The PDK used here is IHP SG13G2 with a modified .lib file: the timing, capacitance and power values were changed, while the .lef, .gds and wire RC files are unchanged. All results below are for the modified .lib, and differ from what the original PDK gives.

### src/rtl/ncc_peak_tracker.sv
// NCC peak tracker: takes a stream of 16-row accumulator columns, one per search position.
// It reduces each column to a signed score and keeps the best (x,y) over a search window.
// The optional threshold hit counter is built only when NCC_PEAK_THRESH_EN is defined.
module ncc_peak_tracker #(
  parameter int unsigned ACC_W = 8,
  parameter int unsigned ROWS  = 16,
  parameter int unsigned NUM_X = 625,
  parameter int unsigned NUM_Y = 465,
  localparam int unsigned SCORE_W = ACC_W + $clog2(ROWS),
  localparam int unsigned XW      = $clog2(NUM_X),
  localparam int unsigned YW      = $clog2(NUM_Y)
`ifdef NCC_PEAK_THRESH_EN
  ,
  localparam int unsigned HW      = $clog2(NUM_X * NUM_Y + 1)
`endif
) (
  input  logic                      clk,
  input  logic                      rst,
  input  logic                      start,
  input  logic [ROWS*ACC_W-1:0]     acc_in,
  input  logic                      acc_valid,
`ifdef NCC_PEAK_THRESH_EN
  input  logic signed [SCORE_W-1:0] thresh,
  output logic [HW-1:0]             hit_count,
`endif
  output logic                      busy,
  output logic                      done,
  output logic signed [SCORE_W-1:0] best_score,
  output logic [XW-1:0]             best_x,
  output logic [YW-1:0]             best_y
);

  typedef enum logic [1:0] {StIdle, StScan, StFlush, StDone} state_e;

  localparam logic [XW-1:0] XLast = XW'(NUM_X - 1);
  localparam logic [YW-1:0] YLast = YW'(NUM_Y - 1);
  localparam logic signed [SCORE_W-1:0] ScoreMin = {1'b1, {(SCORE_W-1){1'b0}}};

  state_e state_q, state_d;
  logic [XW-1:0] x_q;
  logic [YW-1:0] y_q;
  logic          arm, accept, last_beat;

  logic signed [SCORE_W-1:0] sum;

  logic                      s1_valid_q;
  logic signed [SCORE_W-1:0] s1_score_q;
  logic [XW-1:0]             s1_x_q;
  logic [YW-1:0]             s1_y_q;

  logic signed [SCORE_W-1:0] best_score_q;
  logic [XW-1:0]             best_x_q;
  logic [YW-1:0]             best_y_q;

  assign last_beat = (x_q == XLast) && (y_q == YLast);

  // Next-state logic; arm marks the accepted start, accept marks a tagged beat.
  always_comb begin
    state_d = state_q;
    arm     = 1'b0;
    accept  = 1'b0;
    unique case (state_q)
      StIdle: begin
        if (start) begin
          state_d = StScan;
          arm     = 1'b1;
        end
      end
      StScan: begin
        accept = acc_valid;
        if (acc_valid && last_beat) state_d = StFlush;
      end
      // Only stage 1 holds in-flight data; stage 2 writes the best registers directly.
      StFlush: if (!s1_valid_q) state_d = StDone;
      StDone:  state_d = StIdle;
      default: state_d = StIdle;
    endcase
  end

  assign busy = (state_q == StScan) || (state_q == StFlush);
  assign done = (state_q == StDone);

  // State register and raster position counters; position only moves on accepted beats.
  always_ff @(posedge clk) begin
    if (rst) begin
      state_q <= StIdle;
      x_q     <= '0;
      y_q     <= '0;
    end else begin
      state_q <= state_d;
      if (arm) begin
        x_q <= '0;
        y_q <= '0;
      end else if (accept) begin
        if (x_q == XLast) begin
          x_q <= '0;
          y_q <= y_q + 1'b1;
        end else begin
          x_q <= x_q + 1'b1;
        end
      end
    end
  end

  // Sign-extended sum of all rows; SCORE_W leaves enough headroom that it cannot overflow.
  always_comb begin
    sum = '0;
    for (int r = 0; r < ROWS; r++) begin
      sum = sum + $signed({{(SCORE_W-ACC_W){acc_in[r*ACC_W+ACC_W-1]}},
                           acc_in[r*ACC_W +: ACC_W]});
    end
  end

  // Stage 1: register the score with its position tag.
  always_ff @(posedge clk) begin
    if (rst) begin
      s1_valid_q <= 1'b0;
      s1_score_q <= '0;
      s1_x_q     <= '0;
      s1_y_q     <= '0;
    end else begin
      s1_valid_q <= accept;
      if (accept) begin
        s1_score_q <= sum;
        s1_x_q     <= x_q;
        s1_y_q     <= y_q;
      end
    end
  end

  // Stage 2: strict greater-than keeps the earliest position on ties.
  always_ff @(posedge clk) begin
    if (rst) begin
      best_score_q <= '0;
      best_x_q     <= '0;
      best_y_q     <= '0;
    end else if (arm) begin
      best_score_q <= ScoreMin;
      best_x_q     <= '0;
      best_y_q     <= '0;
    end else if (s1_valid_q && (s1_score_q > best_score_q)) begin
      best_score_q <= s1_score_q;
      best_x_q     <= s1_x_q;
      best_y_q     <= s1_y_q;
    end
  end

  assign best_score = best_score_q;
  assign best_x     = best_x_q;
  assign best_y     = best_y_q;

`ifdef NCC_PEAK_THRESH_EN
  logic [HW-1:0] hit_count_q;

  // Count stage-2 scores at or above the threshold for the current search.
  always_ff @(posedge clk) begin
    if (rst || arm) begin
      hit_count_q <= '0;
    end else if (s1_valid_q && (s1_score_q >= thresh)) begin
      hit_count_q <= hit_count_q + 1'b1;
    end
  end

  assign hit_count = hit_count_q;
`endif

endmodule

### config.mk
export PLATFORM = ihp-sg13g2
export DESIGN_NAME = ncc_peak_tracker
export DESIGN_NICKNAME = d
export VERILOG_FILES = /design/src/rtl/ncc_peak_tracker.sv
export SDC_FILE = /design/constraint.sdc
export NUM_CORES = 1
export LEC_CHECK = 0
export BUFFER_PORTS_ARGS = -buffer_cell sg13g2_buf_2
export CORE_ASPECT_RATIO = 0.6
export CORE_MARGIN = 20
export CORE_UTILIZATION = 60
export DETAILED_ROUTE_END_ITERATION = 6
export LIB_FILES = /design/modified/sg13g2_stdcell_typ_1p20V_25C.lib
export PLACE_DENSITY_LB_ADDON = 0.05
export SYNTH_ARGS = -nofsm -noshare
export SYNTH_HDL_FRONTEND = slang
export SYNTH_SLANG_ARGS = --single-unit
export TNS_END_PERCENT = 10
### constraint.sdc
create_clock -name clk -period 3.57 [get_ports clk]
set_input_delay 0.1785 -clock clk [delete_from_list [all_inputs] [get_ports clk]]
set_output_delay 0.1785 -clock clk [all_outputs]
set_load 0.05 [all_outputs]
### ihp-sg13g2_excerpts/config.mk
# Excerpt of ihp-sg13g2/config.mk
# The design's config.mk overrides what is set with ?=.
export DONT_USE_CELLS += \
sg13g2_lgcp_1 \
sg13g2_sighold \
sg13g2_slgcp_1 \
sg13g2_dfrbp_2
export CORE_MARGIN ?= 17.5
export PLACE_DENSITY ?= 0.65
export MIN_ROUTING_LAYER    ?= Metal2
export MAX_ROUTING_LAYER    ?= Metal5
### ihp-sg13g2_excerpts/tech.lef
# Excerpt of ihp-sg13g2/lef/sg13g2_tech.lef
LAYER Metal2
  TYPE ROUTING ;
  DIRECTION VERTICAL ;
  PITCH 0.48 ;
  WIDTH 0.20 ;
END Metal2
LAYER Metal3
  TYPE ROUTING ;
  DIRECTION HORIZONTAL ;
  PITCH 0.42 ;
  WIDTH 0.20 ;
END Metal3
LAYER Metal4
  TYPE ROUTING ;
  DIRECTION VERTICAL ;
  PITCH 0.48 ;
  WIDTH 0.20 ;
END Metal4
LAYER Metal5
  TYPE ROUTING ;
  DIRECTION HORIZONTAL ;
  PITCH 0.42 ;
  WIDTH 0.20 ;
END Metal5
# Excerpt of ihp-sg13g2/lef/sg13g2_stdcell.lef
SITE CoreSite
  CLASS CORE ;
  SIZE 0.48 BY 3.78 ;
END CoreSite
### ihp-sg13g2_excerpts/setRC.tcl
# Excerpt of ihp-sg13g2/setRC.tcl
# Resistance in kohm and capacitance in pF, per um of wire. Final timing uses extracted values instead.
set_layer_rc -layer Metal2 -resistance 2.53519E-03 -capacitance 1.69121E-04
set_layer_rc -layer Metal3 -resistance 1.54329E-03 -capacitance 1.82832E-04
set_layer_rc -layer Metal4 -resistance 6.31424E-04 -capacitance 1.66454E-04
set_layer_rc -layer Metal5 -resistance 6.84051E-04 -capacitance 8.57431E-05
set_wire_rc -signal -resistance 2.07259E-03 -capacitance 1.73072E-04
set_wire_rc -clock -resistance 2.48603E-03 -capacitance 1.44812E-04
### ihp-sg13g2_excerpts/modified/cells.lib
/* modified .lib (not the original values) */
/* An excerpt, not the whole library; the values are the modified ones that the flow read. Cells:
   for some kinds of gate, the type with the most total area after synthesis (run 1). It also covers
   part of the worst setup path after layout (run 1). Some of that path's arcs have their delay
   table, with only the index points near the path's slews and loads. Where several tables fit an
   arc's edges, the slowest sets its delay; tables that set no delay on this path are left out. The
   other tables are samples, cut to their first index points. Everything else is left out. */
/* /design/modified/sg13g2_stdcell_typ_1p20V_25C.lib (modified) */
library (sg13g2_stdcell_typ_1p20V_25C) {
  delay_model : table_lookup;
  capacitive_load_unit (1,pf);
  leakage_power_unit : "1pW";
  time_unit : "1ns";
  voltage_unit : "1V";
  input_threshold_pct_fall : 50;
  input_threshold_pct_rise : 50;
  nom_voltage : 1.2;
  output_threshold_pct_fall : 50;
  output_threshold_pct_rise : 50;
  slew_lower_threshold_pct_fall : 20;
  slew_lower_threshold_pct_rise : 20;
  slew_upper_threshold_pct_fall : 80;
  slew_upper_threshold_pct_rise : 80;
  power_lut_template (POWER_7x7ds1) {
    variable_1 : input_transition_time;
    variable_2 : total_output_net_capacitance;
  }
  lu_table_template (TIMING_DELAY_7x7ds1) {
    variable_1 : input_net_transition;
    variable_2 : total_output_net_capacitance;
  }
  power_lut_template (passive_POWER_7x1ds1) {
    variable_1 : input_transition_time;
  }
  cell (sg13g2_a21oi_1) {
    area : 9.072;
    cell_leakage_power : 76.6996;
    pin (Y) {
      direction : "output";
      function : "!((A1*A2)+B1)";
      max_capacitance : 0.3;
    }
    pin (A1) {
      direction : "input";
      capacitance : 0.00265225;
    }
    pin (A2) {
      direction : "input";
      capacitance : 0.00268355;
    }
    pin (B1) {
      direction : "input";
      capacitance : 0.0025329;
    }
  }
  cell (sg13g2_a221oi_1) {
    area : 14.5152;
    pin (Y) {
      direction : "output";
      function : "!((A1*A2)+(B1*B2)+C1)";
      max_capacitance : 0.3;
      timing () {
        related_pin : "B1";
        timing_sense : negative_unate;
        timing_type : combinational;
        when : "(A1 * !A2 * B2 * !C1)";
        cell_rise (TIMING_DELAY_7x7ds1) {
          index_1 ("0.174, 0.3294");
          index_2 ("0.001, 0.0234");
          values ( \
            "0.117516, 0.292091", \
            "0.141049, 0.333892" \
          );
        }
      }
    }
    pin (A1) {
      direction : "input";
      capacitance : 0.00261056;
    }
    pin (A2) {
      direction : "input";
      capacitance : 0.00264217;
    }
    pin (B1) {
      direction : "input";
      capacitance : 0.00257359;
    }
    pin (B2) {
      direction : "input";
      capacitance : 0.00265812;
    }
    pin (C1) {
      direction : "input";
      capacitance : 0.00251319;
    }
  }
  cell (sg13g2_and2_1) {
    area : 9.072;
    cell_leakage_power : 99.0792;
    pin (X) {
      direction : "output";
      function : "(A*B)";
      max_capacitance : 0.3;
    }
    pin (A) {
      direction : "input";
      capacitance : 0.00203405;
    }
    pin (B) {
      direction : "input";
      capacitance : 0.0020289;
    }
  }
  cell (sg13g2_and4_1) {
    area : 14.5152;
    pin (X) {
      direction : "output";
      function : "(A*B*C*D)";
      max_capacitance : 0.3;
      timing () {
        related_pin : "B";
        timing_sense : positive_unate;
        timing_type : combinational;
        cell_fall (TIMING_DELAY_7x7ds1) {
          index_1 ("0.0186, 0.0966, 0.174");
          index_2 ("0.001, 0.0234");
          values ( \
            "0.0911156, 0.167249", \
            "0.140621, 0.218102", \
            "0.173517, 0.253247" \
          );
        }
      }
    }
    pin (A) {
      direction : "input";
      capacitance : 0.00189582;
    }
    pin (B) {
      direction : "input";
      capacitance : 0.00199663;
    }
    pin (C) {
      direction : "input";
      capacitance : 0.00199295;
    }
    pin (D) {
      direction : "input";
      capacitance : 0.00199932;
    }
  }
  cell (sg13g2_buf_1) {
    area : 7.2576;
    cell_leakage_power : 63.9839;
    pin (X) {
      direction : "output";
      function : "A";
      max_capacitance : 0.3;
    }
    pin (A) {
      direction : "input";
      capacitance : 0.00226339;
    }
  }
  cell (sg13g2_buf_2) {
    area : 9.072;
    pin (X) {
      direction : "output";
      function : "A";
      max_capacitance : 0.6;
      timing () {
        related_pin : "A";
        timing_sense : positive_unate;
        timing_type : combinational;
        cell_fall (TIMING_DELAY_7x7ds1) {
          index_1 ("0.0186, 0.0966");
          index_2 ("0.001, 0.0468");
          values ( \
            "0.080583, 0.16179", \
            "0.128474, 0.211397" \
          );
        }
      }
    }
    pin (A) {
      direction : "input";
      capacitance : 0.00261926;
    }
  }
  cell (sg13g2_dfrbpq_1) {
    area : 48.9888;
    cell_leakage_power : 439.044;
    pin (Q) {
      direction : "output";
      function : "IQ";
      max_capacitance : 0.3;
      timing () {
        related_pin : "CLK";
        timing_sense : non_unate;
        timing_type : rising_edge;
        cell_rise (TIMING_DELAY_7x7ds1) {
          index_1 ("0.0186, 0.0966, 0.174");
          index_2 ("0.001, 0.0234, 0.039");
          values ( \
            "0.126613, 0.17946, 0.214546", \
            "0.157045, 0.210359, 0.245539", \
            "0.177837, 0.231053, 0.266224" \
          );
        }
      }
    }
    pin (CLK) {
      direction : "input";
      capacitance : 0.00312974;
      internal_power () {
        rise_power (passive_POWER_7x1ds1) {
          index_1 ("0.0186, 0.0966");
          values ( \
            "0.0131457, 0.012686" \
          );
        }
      }
    }
    pin (D) {
      direction : "input";
      capacitance : 0.00160417;
    }
    pin (RESET_B) {
      direction : "input";
      capacitance : 0.00574793;
    }
    ff (IQ,IQN) {
      clear : "RESET_B'";
      clocked_on : "CLK";
      next_state : "D";
    }
  }
  cell (sg13g2_inv_1) {
    area : 5.4432;
    cell_leakage_power : 43.4722;
    pin (Y) {
      direction : "output";
      function : "!(A)";
      max_capacitance : 0.3;
      timing () {
        related_pin : "A";
        timing_sense : negative_unate;
        timing_type : combinational;
        cell_rise (TIMING_DELAY_7x7ds1) {
          index_1 ("0.0186, 0.0966");
          index_2 ("0.001, 0.0234, 0.039");
          values ( \
            "0.0261172, 0.107819, 0.162734", \
            "0.0505884, 0.161771, 0.218874" \
          );
        }
      }
    }
    pin (A) {
      direction : "input";
      capacitance : 0.00232263;
    }
  }
  cell (sg13g2_mux2_1) {
    area : 18.144;
    cell_leakage_power : 293.143;
    pin (X) {
      direction : "output";
      function : "(!S*A0)+(S*A1)";
      max_capacitance : 0.3;
      timing () {
        related_pin : "A0";
        timing_sense : positive_unate;
        timing_type : combinational;
        cell_rise (TIMING_DELAY_7x7ds1) {
          index_1 ("0.0186, 0.0966");
          index_2 ("0.001, 0.0234");
          values ( \
            "0.0707639, 0.134018", \
            "0.102573, 0.166126" \
          );
        }
      }
    }
    pin (A0) {
      direction : "input";
      capacitance : 0.00325324;
    }
    pin (A1) {
      direction : "input";
      capacitance : 0.00337499;
    }
    pin (S) {
      direction : "input";
      capacitance : 0.00590886;
    }
  }
  cell (sg13g2_nand2_1) {
    area : 7.2576;
    cell_leakage_power : 53.6221;
    pin (Y) {
      direction : "output";
      function : "!(A*B)";
      max_capacitance : 0.3;
      internal_power () {
        related_pin : "B";
        rise_power (POWER_7x7ds1) {
          index_1 ("0.0186, 0.0966");
          index_2 ("0.001, 0.0234");
          values ( \
            "0.00253196, 0.00272346", \
            "0.00233394, 0.00254677" \
          );
        }
      }
    }
    pin (A) {
      direction : "input";
      capacitance : 0.00285707;
    }
    pin (B) {
      direction : "input";
      capacitance : 0.00294834;
    }
  }
  cell (sg13g2_nand3_1) {
    area : 9.072;
    pin (Y) {
      direction : "output";
      function : "!(A*B*C)";
      max_capacitance : 0.3;
      timing () {
        related_pin : "A";
        timing_sense : negative_unate;
        timing_type : combinational;
        cell_fall (TIMING_DELAY_7x7ds1) {
          index_1 ("0.0186, 0.0966, 0.174");
          index_2 ("0.001, 0.0234, 0.039");
          values ( \
            "0.0518369, 0.212687, 0.322501", \
            "0.0819163, 0.256156, 0.366595", \
            "0.101047, 0.297748, 0.410373" \
          );
        }
      }
    }
    pin (A) {
      direction : "input";
      capacitance : 0.00285097;
    }
    pin (B) {
      direction : "input";
      capacitance : 0.0029794;
    }
    pin (C) {
      direction : "input";
      capacitance : 0.00294938;
    }
  }
  cell (sg13g2_nor2_1) {
    area : 7.2576;
    cell_leakage_power : 77.1189;
    pin (Y) {
      direction : "output";
      function : "!(A+B)";
      max_capacitance : 0.3;
    }
    pin (A) {
      direction : "input";
      capacitance : 0.00246295;
    }
    pin (B) {
      direction : "input";
      capacitance : 0.00236444;
    }
  }
  cell (sg13g2_nor3_1) {
    area : 9.072;
    pin (Y) {
      direction : "output";
      function : "!(A+B+C)";
      max_capacitance : 0.3;
      timing () {
        related_pin : "B";
        timing_sense : negative_unate;
        timing_type : combinational;
        cell_rise (TIMING_DELAY_7x7ds1) {
          index_1 ("0.0186, 0.0966, 0.174, 0.3294");
          index_2 ("0.001, 0.0234");
          values ( \
            "0.0634826, 0.240447", \
            "0.0858698, 0.266016", \
            "0.100056, 0.289368", \
            "0.118762, 0.333951" \
          );
        }
      }
    }
    pin (A) {
      direction : "input";
      capacitance : 0.00243889;
    }
    pin (B) {
      direction : "input";
      capacitance : 0.00244803;
    }
    pin (C) {
      direction : "input";
      capacitance : 0.002348;
    }
  }
  cell (sg13g2_o21ai_1) {
    area : 9.072;
    cell_leakage_power : 101.312;
    pin (Y) {
      direction : "output";
      function : "!((A1+A2)*B1)";
      max_capacitance : 0.3;
      timing () {
        related_pin : "A2";
        timing_sense : negative_unate;
        timing_type : combinational;
        cell_fall (TIMING_DELAY_7x7ds1) {
          index_1 ("0.0186, 0.0966, 0.174");
          index_2 ("0.001, 0.0234");
          values ( \
            "0.0377495, 0.128326", \
            "0.060063, 0.161991", \
            "0.0722604, 0.189746" \
          );
        }
      }
    }
    pin (A1) {
      direction : "input";
      capacitance : 0.00333783;
    }
    pin (A2) {
      direction : "input";
      capacitance : 0.00330719;
    }
    pin (B1) {
      direction : "input";
      capacitance : 0.00317753;
    }
  }
  cell (sg13g2_or2_1) {
    area : 9.072;
    cell_leakage_power : 71.2349;
    pin (X) {
      direction : "output";
      function : "(A+B)";
      max_capacitance : 0.3;
      timing () {
        related_pin : "A";
        timing_sense : positive_unate;
        timing_type : combinational;
        cell_rise (TIMING_DELAY_7x7ds1) {
          index_1 ("0.0186, 0.0966, 0.174");
          index_2 ("0.001, 0.0234, 0.039");
          values ( \
            "0.0496027, 0.10766, 0.145881", \
            "0.0823068, 0.140825, 0.179092", \
            "0.103397, 0.16268, 0.200912" \
          );
        }
      }
    }
    pin (A) {
      direction : "input";
      capacitance : 0.00232062;
    }
    pin (B) {
      direction : "input";
      capacitance : 0.00215929;
    }
  }
  cell (sg13g2_tiehi) {
    area : 7.2576;
    cell_leakage_power : 70.8406;
    pin (L_HI) {
      direction : "output";
      function : "1";
    }
  }
  cell (sg13g2_xnor2_1) {
    area : 14.5152;
    cell_leakage_power : 134.389;
    pin (Y) {
      direction : "output";
      function : "!(A^B)";
      max_capacitance : 0.3;
      timing () {
        related_pin : "A";
        timing_sense : positive_unate;
        timing_type : combinational;
        when : "B";
        cell_fall (TIMING_DELAY_7x7ds1) {
          index_1 ("0.0186, 0.0966");
          index_2 ("0.001, 0.0234, 0.039");
          values ( \
            "0.0583783, 0.137719, 0.190426", \
            "0.0875219, 0.167029, 0.219858" \
          );
        }
      }
      internal_power () {
        related_pin : "B";
        rise_power (POWER_7x7ds1) {
          index_1 ("0.0186, 0.0966, 0.174");
          index_2 ("0.001, 0.0234");
          values ( \
            "0.0120911, 0.0120408", \
            "0.0115786, 0.0118182", \
            "0.011587, 0.0118394" \
          );
        }
      }
    }
    pin (A) {
      direction : "input";
      capacitance : 0.00635262;
    }
    pin (B) {
      direction : "input";
      capacitance : 0.00574979;
    }
  }
}
Results with the modified .lib:
Cells and area after synthesis (run 1), for the excerpt's cell types
- cells by type (cell type ; count ; total area (sq um)):
    dfrbpq_1 ; 84 ; 4115.1
    xnor2_1 ; 187 ; 2714.3
    nand2_1 ; 162 ; 1175.7
    o21ai_1 ; 115 ; 1043.3
    nor2_1 ; 140 ; 1016.1
    a21oi_1 ; 103 ; 934.4
    mux2_1 ; 35 ; 635.0
    and2_1 ; 56 ; 508.0
    buf_1 ; 51 ; 370.1
    a221oi_1 ; 22 ; 319.3
    nand3_1 ; 31 ; 281.2
    nor3_1 ; 31 ; 281.2
    and4_1 ; 17 ; 246.8
    or2_1 ; 22 ; 199.6
    inv_1 ; 34 ; 185.1
    buf_2 ; 7 ; 63.5
    tiehi ; 1 ; 7.3
    other types (21) ; 243 ; 2938.0
    total ; 1341 ; 17034.0

Slew, load and delay along the final worst setup path (run 1)
Loads are pin plus wire capacitance. Wire resistance can move a delay away from a plain table lookup.
- kind: input to register
- arrival at the input port: 0.1785 ns
- arc by arc (cell type ; pins ; edge in and out ; input wire delay (ns) ; slew at the input (ns) ; load capacitance (pF) ; cell delay (ns) ; arrival at the output (ns)):
    buf_2 ; A to X ; fall to fall ; 0.0000 ; 0.0001 ; 0.0148 ; 0.0936 ; 0.2721
    o21ai_1 ; A1 to Y ; fall to rise ; 0.0001 ; 0.0451 ; 0.0119 ; 0.1472 ; 0.4194
    and4_1 ; D to X ; rise to rise ; 0.0002 ; 0.1428 ; 0.0134 ; 0.2984 ; 0.7179
    o21ai_1 ; A2 to Y ; rise to fall ; 0.0002 ; 0.1024 ; 0.0137 ; 0.1195 ; 0.8376
    nand3_1 ; A to Y ; fall to rise ; 0.0001 ; 0.1101 ; 0.0174 ; 0.1354 ; 0.9731
    nand3_1 ; A to Y ; rise to fall ; 0.0002 ; 0.1189 ; 0.0129 ; 0.1832 ; 1.1565
    and4_1 ; B to X ; fall to fall ; 0.0002 ; 0.1627 ; 0.0131 ; 0.2116 ; 1.3683
    nor2_2 ; A to Y ; fall to rise ; 0.0001 ; 0.0732 ; 0.0214 ; 0.1077 ; 1.4760
    nand4_1 ; B to Y ; rise to fall ; 0.0003 ; 0.0995 ; 0.0080 ; 0.1833 ; 1.6596
    o21ai_1 ; B1 to Y ; fall to rise ; 0.0001 ; 0.1484 ; 0.0109 ; 0.1042 ; 1.7639
    nand4_1 ; B to Y ; rise to fall ; 0.0001 ; 0.1353 ; 0.0122 ; 0.2373 ; 2.0013
    a221oi_1 ; B1 to Y ; fall to rise ; 0.0002 ; 0.2036 ; 0.0225 ; 0.2929 ; 2.2944
    o21ai_1 ; A1 to Y ; rise to fall ; 0.0005 ; 0.2784 ; 0.0043 ; 0.1190 ; 2.4139
    a221oi_1 ; A1 to Y ; fall to rise ; 0.0000 ; 0.0714 ; 0.0144 ; 0.2044 ; 2.6184
    a221oi_1 ; A2 to Y ; rise to fall ; 0.0001 ; 0.1976 ; 0.0207 ; 0.1828 ; 2.8013
    nor3_1 ; B to Y ; fall to rise ; 0.0002 ; 0.1437 ; 0.0041 ; 0.1204 ; 2.9219
    o21ai_1 ; A2 to Y ; rise to fall ; 0.0000 ; 0.0922 ; 0.0070 ; 0.0860 ; 3.0079
    xnor2_1 ; A to Y ; fall to fall ; 0.0000 ; 0.0830 ; 0.0058 ; 0.0994 ; 3.1073
    a21oi_2 ; A2 to Y ; fall to rise ; 0.0000 ; 0.0486 ; 0.0027 ; 0.0553 ; 3.1626
- data arrival time: 3.1626 ns
- data required time: 3.8806 ns
- path slack: 0.7180 ns

Results with the modified .lib:
==> results of run 1 <==
final timing paths:
path	cells past startpoint	slack, ns	from	end
max	19	0.72	acc_in[56]	s1_score_q[10]
min	5	0.06	start	best_score[11]
max reg2reg	20	0.73	s1_score_q[1]	best_score[2]
min reg2reg	2	0.26	best_score[11]	best_score[11]
registers in the layout, summed over array words and instances (netlist names), 2 cells and up:
| signal | flops |
|---|---|
| best_score | 12 |
| best_x | 10 |
| best_y | 9 |
| s1_score_q | 12 |
| s1_x_q | 10 |
| s1_y_q | 9 |
| state_q | 2 |
| x_q | 10 |
| y_q | 9 |
power by group through the flow:
stage                     Sequential (mW)  Combinational [mW]  Clock (mW)
after floorplan                      1.60                3.80           0
after global placement               1.60                4.13           0
after detailed placement             1.60                4.22           0
after CTS                            1.58                4.24        1.27
after global routing                 1.58                4.69        1.31
final                                1.58                4.26        1.25
per-layer routing:
layer   wire (um)  share of wire (%)  global-route usage (%)
Metal2      17700                 53                    24.5
Metal5         36               0.11                       0
Metal4        562                1.7                  0.0201
Metal3      15300                 46                    17.0
cell usage in the layout (no fill, tap or decap), drive strengths merged:
cell,n
xor2,39
nand3,31
or2,24
nand4,23
nor3,31
o21ai,115
nand3b,4
a221oi,22
dfrbpq,84
and4,18
a21o,45
tiehi,84
nand2b,21
xnor2,187
nor4,14
mux2,36
a21oi,104
inv,35
nor2b,20
and2,56
buf,224
and3,10
or3,15
a22oi,36
nand2,163
nor2,142
metrics by stage:
stage / hold slack, ns / utilization, % / cell area (sq um) / cells / total power [mW]
floorplan: 0.222 / - / 17600 / 1424 / 5.40
global placement: 0.239 / 69.3 / 18800 / 1554 / 5.73
CTS: 0.0428 / 72.8 / 19700 / 1583 / 7.09
global route: 0.0643 / 72.8 / 19700 / 1583 / 7.59
detailed placement: 0.242 / 69.3 / 18800 / 1554 / 5.82
finish: 0.0593 / 72.8 / 19700 / 1583 / 7.10
kinds of logic after synthesis:
kind of cell              count (synthesis)
and+or+nand+nor                         572
AOI/OAI and AO/OA                       322
xor gates and xnor gates                226
buffers and inverters                   100
DFF                                      84
muxes                                    36
other                                     1
final cells by class:
type / instances / area (sq um)
fill: 1346 / 7370
timing repair buffer: 195 / 1710
sequential: 84 / 4120
tie: 84 / 610
inverter: 35 / 192
multi-input combinational: 1156 / 12100
clock buffer: 29 / 924
critical path, stage by stage:
cell      delay, ns
buf_2          0.09
o21ai_1        0.15
and4_1         0.30
o21ai_1        0.12
nand3_1        0.14
nand3_1        0.18
and4_1         0.21
nor2_2         0.11
nand4_1        0.18
o21ai_1        0.10
nand4_1        0.24
a221oi_1       0.29
o21ai_1        0.12
a221oi_1       0.20
a221oi_1       0.18
nor3_1         0.12
o21ai_1        0.09
xnor2_1        0.10
a21oi_2        0.06
==> flow_summary.json, run 1 <==
{
  "status": "finished with violations",
  "violations": "fanout limit",
  "rsz0062_at_grt": "no",
  "fmax_ghz": 0.351,
  "yosysTopAreaCell": "dfrbpq_1",
  "path_max_fanout": 5,
  "power.share.combinational_pct": 60.0,
  "min_period_ns": 2.85,
  "worstSetupPathType": "primary input to register",
  "wl_per_cell_um": 21.3,
  "drcViolationCount": 0,
  "finalClockSkew_ns": 0.00858,
  "drt_iter0_drc": 469,
  "switchingPower_mw": 2.48,
  "setup_viol": 0,
  "sequentialPowerShare_pct": 22.3,
  "synth_comb_area_leader": "simple AND/OR/NAND/NOR gates",
  "maxSlewHeadroom_pct": 79.4,
  "syn_avg_cell_area_sq_um": 12.7,
  "grt.total_usage_pct": 10.2,
  "antenna_cells": 0,
  "setup_ws_ns": 0.718,
  "yosys-top-cells-area": "dfrbpq_1, xnor2_1, nand2_1, o21ai_1, nor2_1",
  "startpoint_type": "primary input",
  "finalHoldViolCount": 0,
  "synth_ff_type": "dfrbpq_1",
  "drt-total-wl_um": 33700,
  "die_x_um": 258,
  "vias_per_cell": 5.92,
  "clkTransAtPathRegs_ns": 0.04,
  "synth_compound_area_share_pct": 19.2,
  "yosys-top-cells-count": "xnor2_1, nand2_1, nor2_1, o21ai_1, a21oi_1",
  "synth_cells": 1341,
  "numCtsBuffers": 17,
  "grt_max_degree": 17,
  "cts_sinks": 84,
  "clock_path_buffers": 2,
  "tns_ns": 0,
  "layout-drive-gt1-share_pct": 12.9,
  "ys_ff_latch": 84,
  "ios": 165,
  "internal_power_mw": 4.62,
  "start_util_pct": 62.9,
  "detail-route-antenna-nets": 0,
  "netlist.area_leader.share_pct": 24.2,
  "required_ns": 3.88,
  "die_y_um": 171,
  "synth-simple-area-share_pct": 28.9,
  "min_path_type": "primary input to register",
  "cts.hold.buffers_added": 0,
  "die-area_sq_um": 43900,
  "synth_seq_area_share_pct": 24.2,
  "coreArea_sq_um": 27100,
  "grt_pass1_wl_um": 55000,
  "synth.distinct_cells": 38,
  "dr.pass1.iters": 4,
  "dp_slack_ns": 0.352,
  "area_growth_pct": 15.6,
  "n_tap_cell": 0,
  "insertion_delay_ns": 0.41,
  "cts_setup_buffers": 0,
  "hpwlAfterDp_um": 27700,
  "cts_resized": 0,
  "crit_path_end_kind": "register",
  "port-buffer-count": 164,
  "synthMuxAreaShare_pct": 3.85,
  "yosysWarnings": 1,
  "htreeDepth": 4,
  "power.share.clock_pct": 17.7,
  "syn_area_sq_um": 17000,
  "slew_viol_final": 0,
  "synth-xor-area-share_pct": 19.3,
  "peakVddDrop_v": 0.0772,
  "power_leakage_nw": 569,
  "worst_slew_pin_slew_ns": 0.517,
  "clockRootBuffer": "buf_8",
  "swShare_pct": 34.9,
  "grt_pass1_vias": 9452,
  "synth_most_common_cell": "xnor2_1",
  "row_count": 33,
  "p_per_area_nw_per_um2": 361,
  "fanout_violations": 1,
  "maxCapViolCount": 0,
  "finalCritPeriodShare_pct": 79.9,
  "arrival_ns": 3.16,
  "nNetsFinal": 1705,
  "cts_tree": "done",
  "overflow": 0,
  "antenna_found_initial": 0,
  "num_vias": 9367,
  "gp_congestion": 0.544
}
Power figures use the tool's default switching activity.
==> inputs of run 2 (changes only) <==
--- a/config.mk
+++ b/config.mk
@@ -5,10 +5,11 @@
 export SDC_FILE = /design/constraint.sdc
 export NUM_CORES = 1
 export LEC_CHECK = 0
+export ABC_AREA = 1
 export BUFFER_PORTS_ARGS = -buffer_cell sg13g2_buf_2
 export CORE_ASPECT_RATIO = 0.6
 export CORE_MARGIN = 20
-export CORE_UTILIZATION = 60
+export CORE_UTILIZATION = 53
 export DETAILED_ROUTE_END_ITERATION = 6
 export LIB_FILES = /design/modified/sg13g2_stdcell_typ_1p20V_25C.lib
 export PLACE_DENSITY_LB_ADDON = 0.05
==> constraint.sdc (replaced) <==
create_clock -name clk -period 2.4 [get_ports clk]
set_input_delay 0.12 -clock clk [delete_from_list [all_inputs] [get_ports clk]]
set_output_delay 0.12 -clock clk [all_outputs]
set_load 0.05 [all_outputs]
Results with the modified .lib:
==> flow_summary.json, run 2 <==
{
  "ios": 165,
  "crit-reg2reg-capture": "best_y[3]",
  "fanout_violations": 1,
  "maxCapViolCount": 0,
  "yosysWarnings": 1,
  "num_vias": 7407,
  "arrival_ns": 2.42,
  "mostFrequentLayoutCells": "nor2_1, xnor2_1, buf_2, inv_1, a21oi_1",
  "yosysTopAreaCell": "dfrbpq_1",
  "finalInstanceArea_sq_um": 18000,
  "path_max_fanout": 4,
  "hold_end": "s1_score_q[0]",
  "clock_path_buffers": 2,
  "multi_input_area_sq_um": 9500,
  "grt_max_degree": 17,
  "worstSetupPathType": "primary input to register",
  "syn_area_sq_um": 14500,
  "switchingPower_mw": 4.52,
  "drt-total-wl_um": 27900,
  "vias_per_cell": 4.92,
  "row_count": 33,
  "synth_seq_area_share_pct": 28.4,
  "die_y_um": 168,
  "critPathMaxStageDelay_ns": 0.20,
  "clkTransAtPathRegs_ns": 0.04,
  "cts_tree": "done",
  "cts_setup_buffers": 0,
  "synth.distinct_cells": 27,
  "cp-startpoint": "acc_in[81]",
  "mostFrequentLayoutCell": "nor2_1",
  "power.share.combinational_pct": 71.1,
  "ff2ff_setup_slack_ns": 0.35,
  "yosys-top-cells-count": "nor2_1, xnor2_1, inv_1, a21oi_1",
  "yosys-top-cells-area": "dfrbpq_1, xnor2_1, nor2_1, a21oi_1, xor2_1",
  "area_growth_pct": 24.0,
  "nNetsFinal": 1626,
  "r2r_cells": 17,
  "synth_ff_type": "dfrbpq_1",
  "syn_avg_cell_area_sq_um": 12.4,
  "status": "finished with violations",
  "coreArea_sq_um": 26600,
  "violations": "fanout limit",
  "register_area_sq_um": 4120,
  "min_path_type": "primary input to register",
  "internal_power_mw": 10.4,
  "grt_pass1_wl_um": 46300,
  "drcViolationCount": 0,
  "finalCritPeriodShare_pct": 87.8,
  "power.share.clock_pct": 12.5,
  "start_util_pct": 54.6,
  "slew_viol_final": 0,
  "swShare_pct": 30.3,
  "whs_ns": 0.171,
  "dr.pass1.iters": 4,
  "insertion_delay_ns": 0.41,
  "numCtsBuffers": 17,
  "fmax_ghz": 0.475,
  "port-buffer-count": 164,
  "synth_cells": 1171,
  "finalClockSkew_ns": 0.00940,
  "p_per_area_nw_per_um2": 829,
  "grt.total_usage_pct": 8.94,
  "peakVddDrop_v": 0.167,
  "n_tap_cell": 0,
  "rsz0062_at_grt": "no",
  "netlist.area_leader.share_pct": 28.4,
  "detail-route-antenna-nets": 0,
  "fill_cells": 1393,
  "wl_per_cell_um": 18.5,
  "worst_slew_pin_slew_ns": 0.285,
  "sequentialPowerShare_pct": 16.4,
  "drt_iter0_drc": 258,
  "maxSlewHeadroom_pct": 88.6,
  "cts_sinks": 84,
  "startpoint_type": "primary input",
  "synth_most_common_cell": "nor2_1",
  "wl_metal3_um": 12900,
  "clockRootBuffer": "buf_8",
  "crit_path_end_kind": "register",
  "power_leakage_nw": 664,
  "antenna_found_initial": 0,
  "placed_cell_area_sq_um": 17000,
  "htreeDepth": 4,
  "grt_pass1_vias": 7875,
  "die_x_um": 254,
  "overflow": 0,
  "antenna_cells": 0,
  "r2r_start": "best_score[0]",
  "min_period_ns": 2.11,
  "layout-drive-gt1-share_pct": 19.7,
  "hold_depth": 8,
  "metal2_length_um": 14800,
  "gp_congestion": 0.525,
  "finalHoldViolCount": 0,
  "setup_viol": 0,
  "die-area_sq_um": 42700,
  "hp-start": "acc_in[88]",
  "metal4_length_um": 254,
  "ys_ff_latch": 84,
  "required_ns": 2.71,
  "critPathSlowestCell": "xor2_1",
  "crit_top_cell": "nor2b_2",
  "hpwlAfterDp_um": 23900
}
[run 2: critical path, delay by kind of cell]
family	cells	cell delay, ns
AO/OA/AOI/OAI	3	0.20
XOR/XNOR	4	0.60
AND/OR/NAND/NOR	24	1.32
buffers and inverters	3	0.17
[run 2: routing by layer]
metal | GRT usage [%] | vias up | share of wire [%]
Metal4 | 0 | 0 | 0.91
Metal1 | - | 4296 | -
Metal2 | 21.2 | 3066 | 53
Metal3 | 15.2 | 45 | 46
Metal5 | 0 | - | 0
[run 2: repair_timing]
action / CTS / global route
endpoints found under the setup margin: 0 / 1
gates resized for setup: 0 / 1
hold buffers: 5 / 0
hold endpoints to repair: 6 / 0
[run 2: how the worst max path moves through the flow]
stage	end	cells after the start
floorplan	s1_score_q[11]	34
global placement	s1_score_q[11]	37
detailed placement	s1_score_q[11]	37
CTS	s1_score_q[11]	37
global route	s1_score_q[11]	35
finish	s1_score_q[11]	34
[run 2: layout make-up]
cell class | instances | area share, %
multi-input combinational | 933 | 52.8
sequential | 84 | 22.9
timing repair buffer | 242 | 11.7
clock buffer | 29 | 5.13
inverter | 132 | 4.10
tie | 84 | 3.39
[run 2: power by group through the flow]
stage          registers (mW)  clock network (mW)  logic (mW)
3_5_place_dp             2.48                   0        10.6
3_3_place_gp             2.48                   0        10.4
6_report                 2.45                1.86        10.6
2_1_floorplan            2.52                   0        8.99
5_1_grt                  2.46                1.94        11.4
4_1_cts                  2.45                1.88        10.7
[run 2: kinds of logic (layout without fill, tap and decap cells)]
kind of cell / after synthesis / in the layout / share of synthesized area (%)
AND/OR/NAND/NOR: 568 / 568 / 33.3
XOR/XNOR: 229 / 229 / 22.9
flip-flops: 84 / 84 / 28.4
multiplexers: 1 / 1 / 0.125
AO/OA/AOI/OAI: 135 / 135 / 9.10
other: 1 / 84 / 0.0500
buffers and inverters: 153 / 403 / 6.14
[run 2: stage by stage]
step / util [%] / std cells / setup slack (ns) / TNS, ns / power, mW
2_1_floorplan: - / 1254 / 0.200 / 0 / 11.5
3_3_place_gp: 63.9 / 1470 / -0.0600 / -0.0825 / 12.9
3_5_place_dp: 63.9 / 1470 / -0.157 / -0.389 / 13.1
4_1_cts: 67.7 / 1504 / 0.278 / 0 / 15.0
5_1_grt: 67.7 / 1504 / 0.0445 / 0 / 15.8
6_report: 67.7 / 1504 / 0.293 / 0 / 14.9
==> inputs of run 3 (changes only) <==
--- a/config.mk
+++ b/config.mk
@@ -10,9 +10,11 @@
 export CORE_ASPECT_RATIO = 0.6
 export CORE_MARGIN = 20
 export CORE_UTILIZATION = 53
+export CTS_BUF_LIST = sg13g2_buf_16
 export DETAILED_ROUTE_END_ITERATION = 6
 export LIB_FILES = /design/modified/sg13g2_stdcell_typ_1p20V_25C.lib
 export PLACE_DENSITY_LB_ADDON = 0.05
+export REMOVE_ABC_BUFFERS = 1
 export SYNTH_ARGS = -nofsm -noshare
 export SYNTH_HDL_FRONTEND = slang
 export SYNTH_SLANG_ARGS = --single-unit
Results with the modified .lib:
==> flow_summary.json, run 3 (synthesis results as in run 2) <==
{
  "status": "finished with violations",
  "violations": "fanout limit",
  "cp_top_family": "simple AND/OR/NAND/NOR gates",
  "grt_pass1_wl_um": 45900,
  "clock_path_buffers": 2,
  "path_max_fanout": 4,
  "fanout_violations": 1,
  "critPathMaxStageDelay_ns": 0.17,
  "nNetsFinal": 1619,
  "min_period_ns": 2.23,
  "cts_sinks": 84,
  "insertion_delay_ns": 0.29,
  "r2r_start": "best_score[1]",
  "fmax_ghz": 0.449,
  "dr.pass1.iters": 4,
  "overflow": 0,
  "whs_ns": 0.0375,
  "mostFrequentLayoutCells": "nor2_1, xnor2_1, buf_2, inv_1, a21oi_1",
  "gp_congestion": 0.540,
  "dpl.cell_count": 1462,
  "antenna_cells": 0,
  "detail-route-antenna-nets": 0,
  "row_count": 33,
  "clkTransAtPathRegs_ns": 0.04,
  "drt_iter0_drc": 264,
  "dp_slack_ns": -0.147,
  "maxCapViolCount": 0,
  "required_ns": 2.60,
  "coreArea_sq_um": 26600,
  "n_tap_cell": 0,
  "setup_viol": 0,
  "crit_top_cell": "nor2b_2",
  "cts_tree": "done",
  "grt.total_usage_pct": 8.79,
  "cp-startpoint": "acc_in[74]",
  "rsz0062_at_grt": "yes",
  "htreeDepth": 4,
  "peakVddDrop_v": 0.140,
  "p_per_area_nw_per_um2": 831,
  "power_leakage_nw": 657,
  "cp_num_buf_inv": 5,
  "die-area_sq_um": 42700,
  "ios": 165,
  "worstSetupPathType": "primary input to register",
  "critPathSlowestCell": "xor2_1",
  "slew_viol_final": 0,
  "finalClockSkew_ns": 0.00580,
  "startpoint_type": "primary input",
  "wl_per_cell_um": 18.6,
  "ff2ff_setup_slack_ns": 0.39,
  "worst_slew_pin_slew_ns": 0.251,
  "hpwlAfterDp_um": 23600,
  "finalHoldViolCount": 0,
  "mostFrequentLayoutCell": "nor2_1",
  "area_growth_pct": 23.8,
  "crit_path_end_kind": "register",
  "die_y_um": 168,
  "arrival_ns": 2.42,
  "num_vias": 7481,
  "fill_cells": 1414,
  "vias_per_cell": 5.00,
  "grt_pass1_vias": 7831,
  "port-buffer-count": 164,
  "grt_max_degree": 17,
  "cts.hold.buffers_added": 0,
  "die_x_um": 254,
  "min_path_type": "primary input to register",
  "drcViolationCount": 0,
  "maxSlewHeadroom_pct": 90.0,
  "drt-total-wl_um": 27900,
  "hp-start": "start",
  "setup_ws_ns": 0.171,
  "antenna_found_initial": 0,
  "finalCritPeriodShare_pct": 92.9,
  "start_util_pct": 54.6,
  "fin_cells": 1497,
  "layout-drive-gt1-share_pct": 20.5,
  "numCtsBuffers": 17,
  "clockRootBuffer": "buf_16"
}
==> run 3: worst paths after layout <==
kind / end / depth (start not counted)
min reg2reg: y_q[8] / 1
max reg2reg: best_x[3] / 17
max: s1_score_q[11] / 35
min: best_score[11] / 3
==> run 3: layer usage <==
metal / wire, um / share of wire, % / GRT usage (%)
Metal5: 0 / 0 / 0
Metal2: 14800 / 53 / 20.9
Metal4: 309 / 1.1 / 0
Metal3: 12800 / 46 / 14.9
==> run 3: what timing repair did <==
item	4_1_cts	5_1_grt
gates resized for setup	0	28
setup endpoints to repair	0	3
setup buffers	0	6
==> run 3: worst reg2reg max path: stages, from the launching register on <==
cell and delay (ns):
dfrbpq_1 0.15, inv_1 0.06, nor2_1 0.04, o21ai_1 0.11, a221oi_1 0.08, nor3_1 0.11
a221oi_1 0.05, a221oi_1 0.08, nor3_1 0.06, a221oi_1 0.07, inv_1 0.07, a22oi_1 0.08
nor2_1 0.04, nor2_1 0.12, buf_1 0.29, buf_1 0.32, nor2_1 0.07, nor3_1 0.09
==> run 3: power by group <==
group | internal [mW] | switching, mW
logic | 6.67 | 4.13
registers | 2.42 | 0.0389
clock network | 1.19 | 0.478
==> run 3: metrics by stage <==
stage | setup TNS (ns) | power, mW | instance area [sq um] | utilization, %
after floorplan | -0.241 | 11.5 | 15000 | -
after global placement | -0.0729 | 12.9 | 16900 | 63.7
after global routing | -0.0223 | 15.9 | 18000 | 67.6
final | 0 | 14.9 | 18000 | 67.6
after detailed placement | -0.384 | 13.2 | 16900 | 63.7
after CTS | 0 | 14.9 | 17800 | 66.8
==> run 3: area by class of cell <==
type	count	area, sq um	share of cell area (%)
Clock buffer	17	771	4.29
Inverter	132	742	4.13
Clock inverter	12	65.3	0.364
Timing Repair Buffer	235	2070	11.5
Tie cell	84	610	3.39
Multi-Input combinational cell	933	9590	53.4
Sequential cell	84	4120	22.9
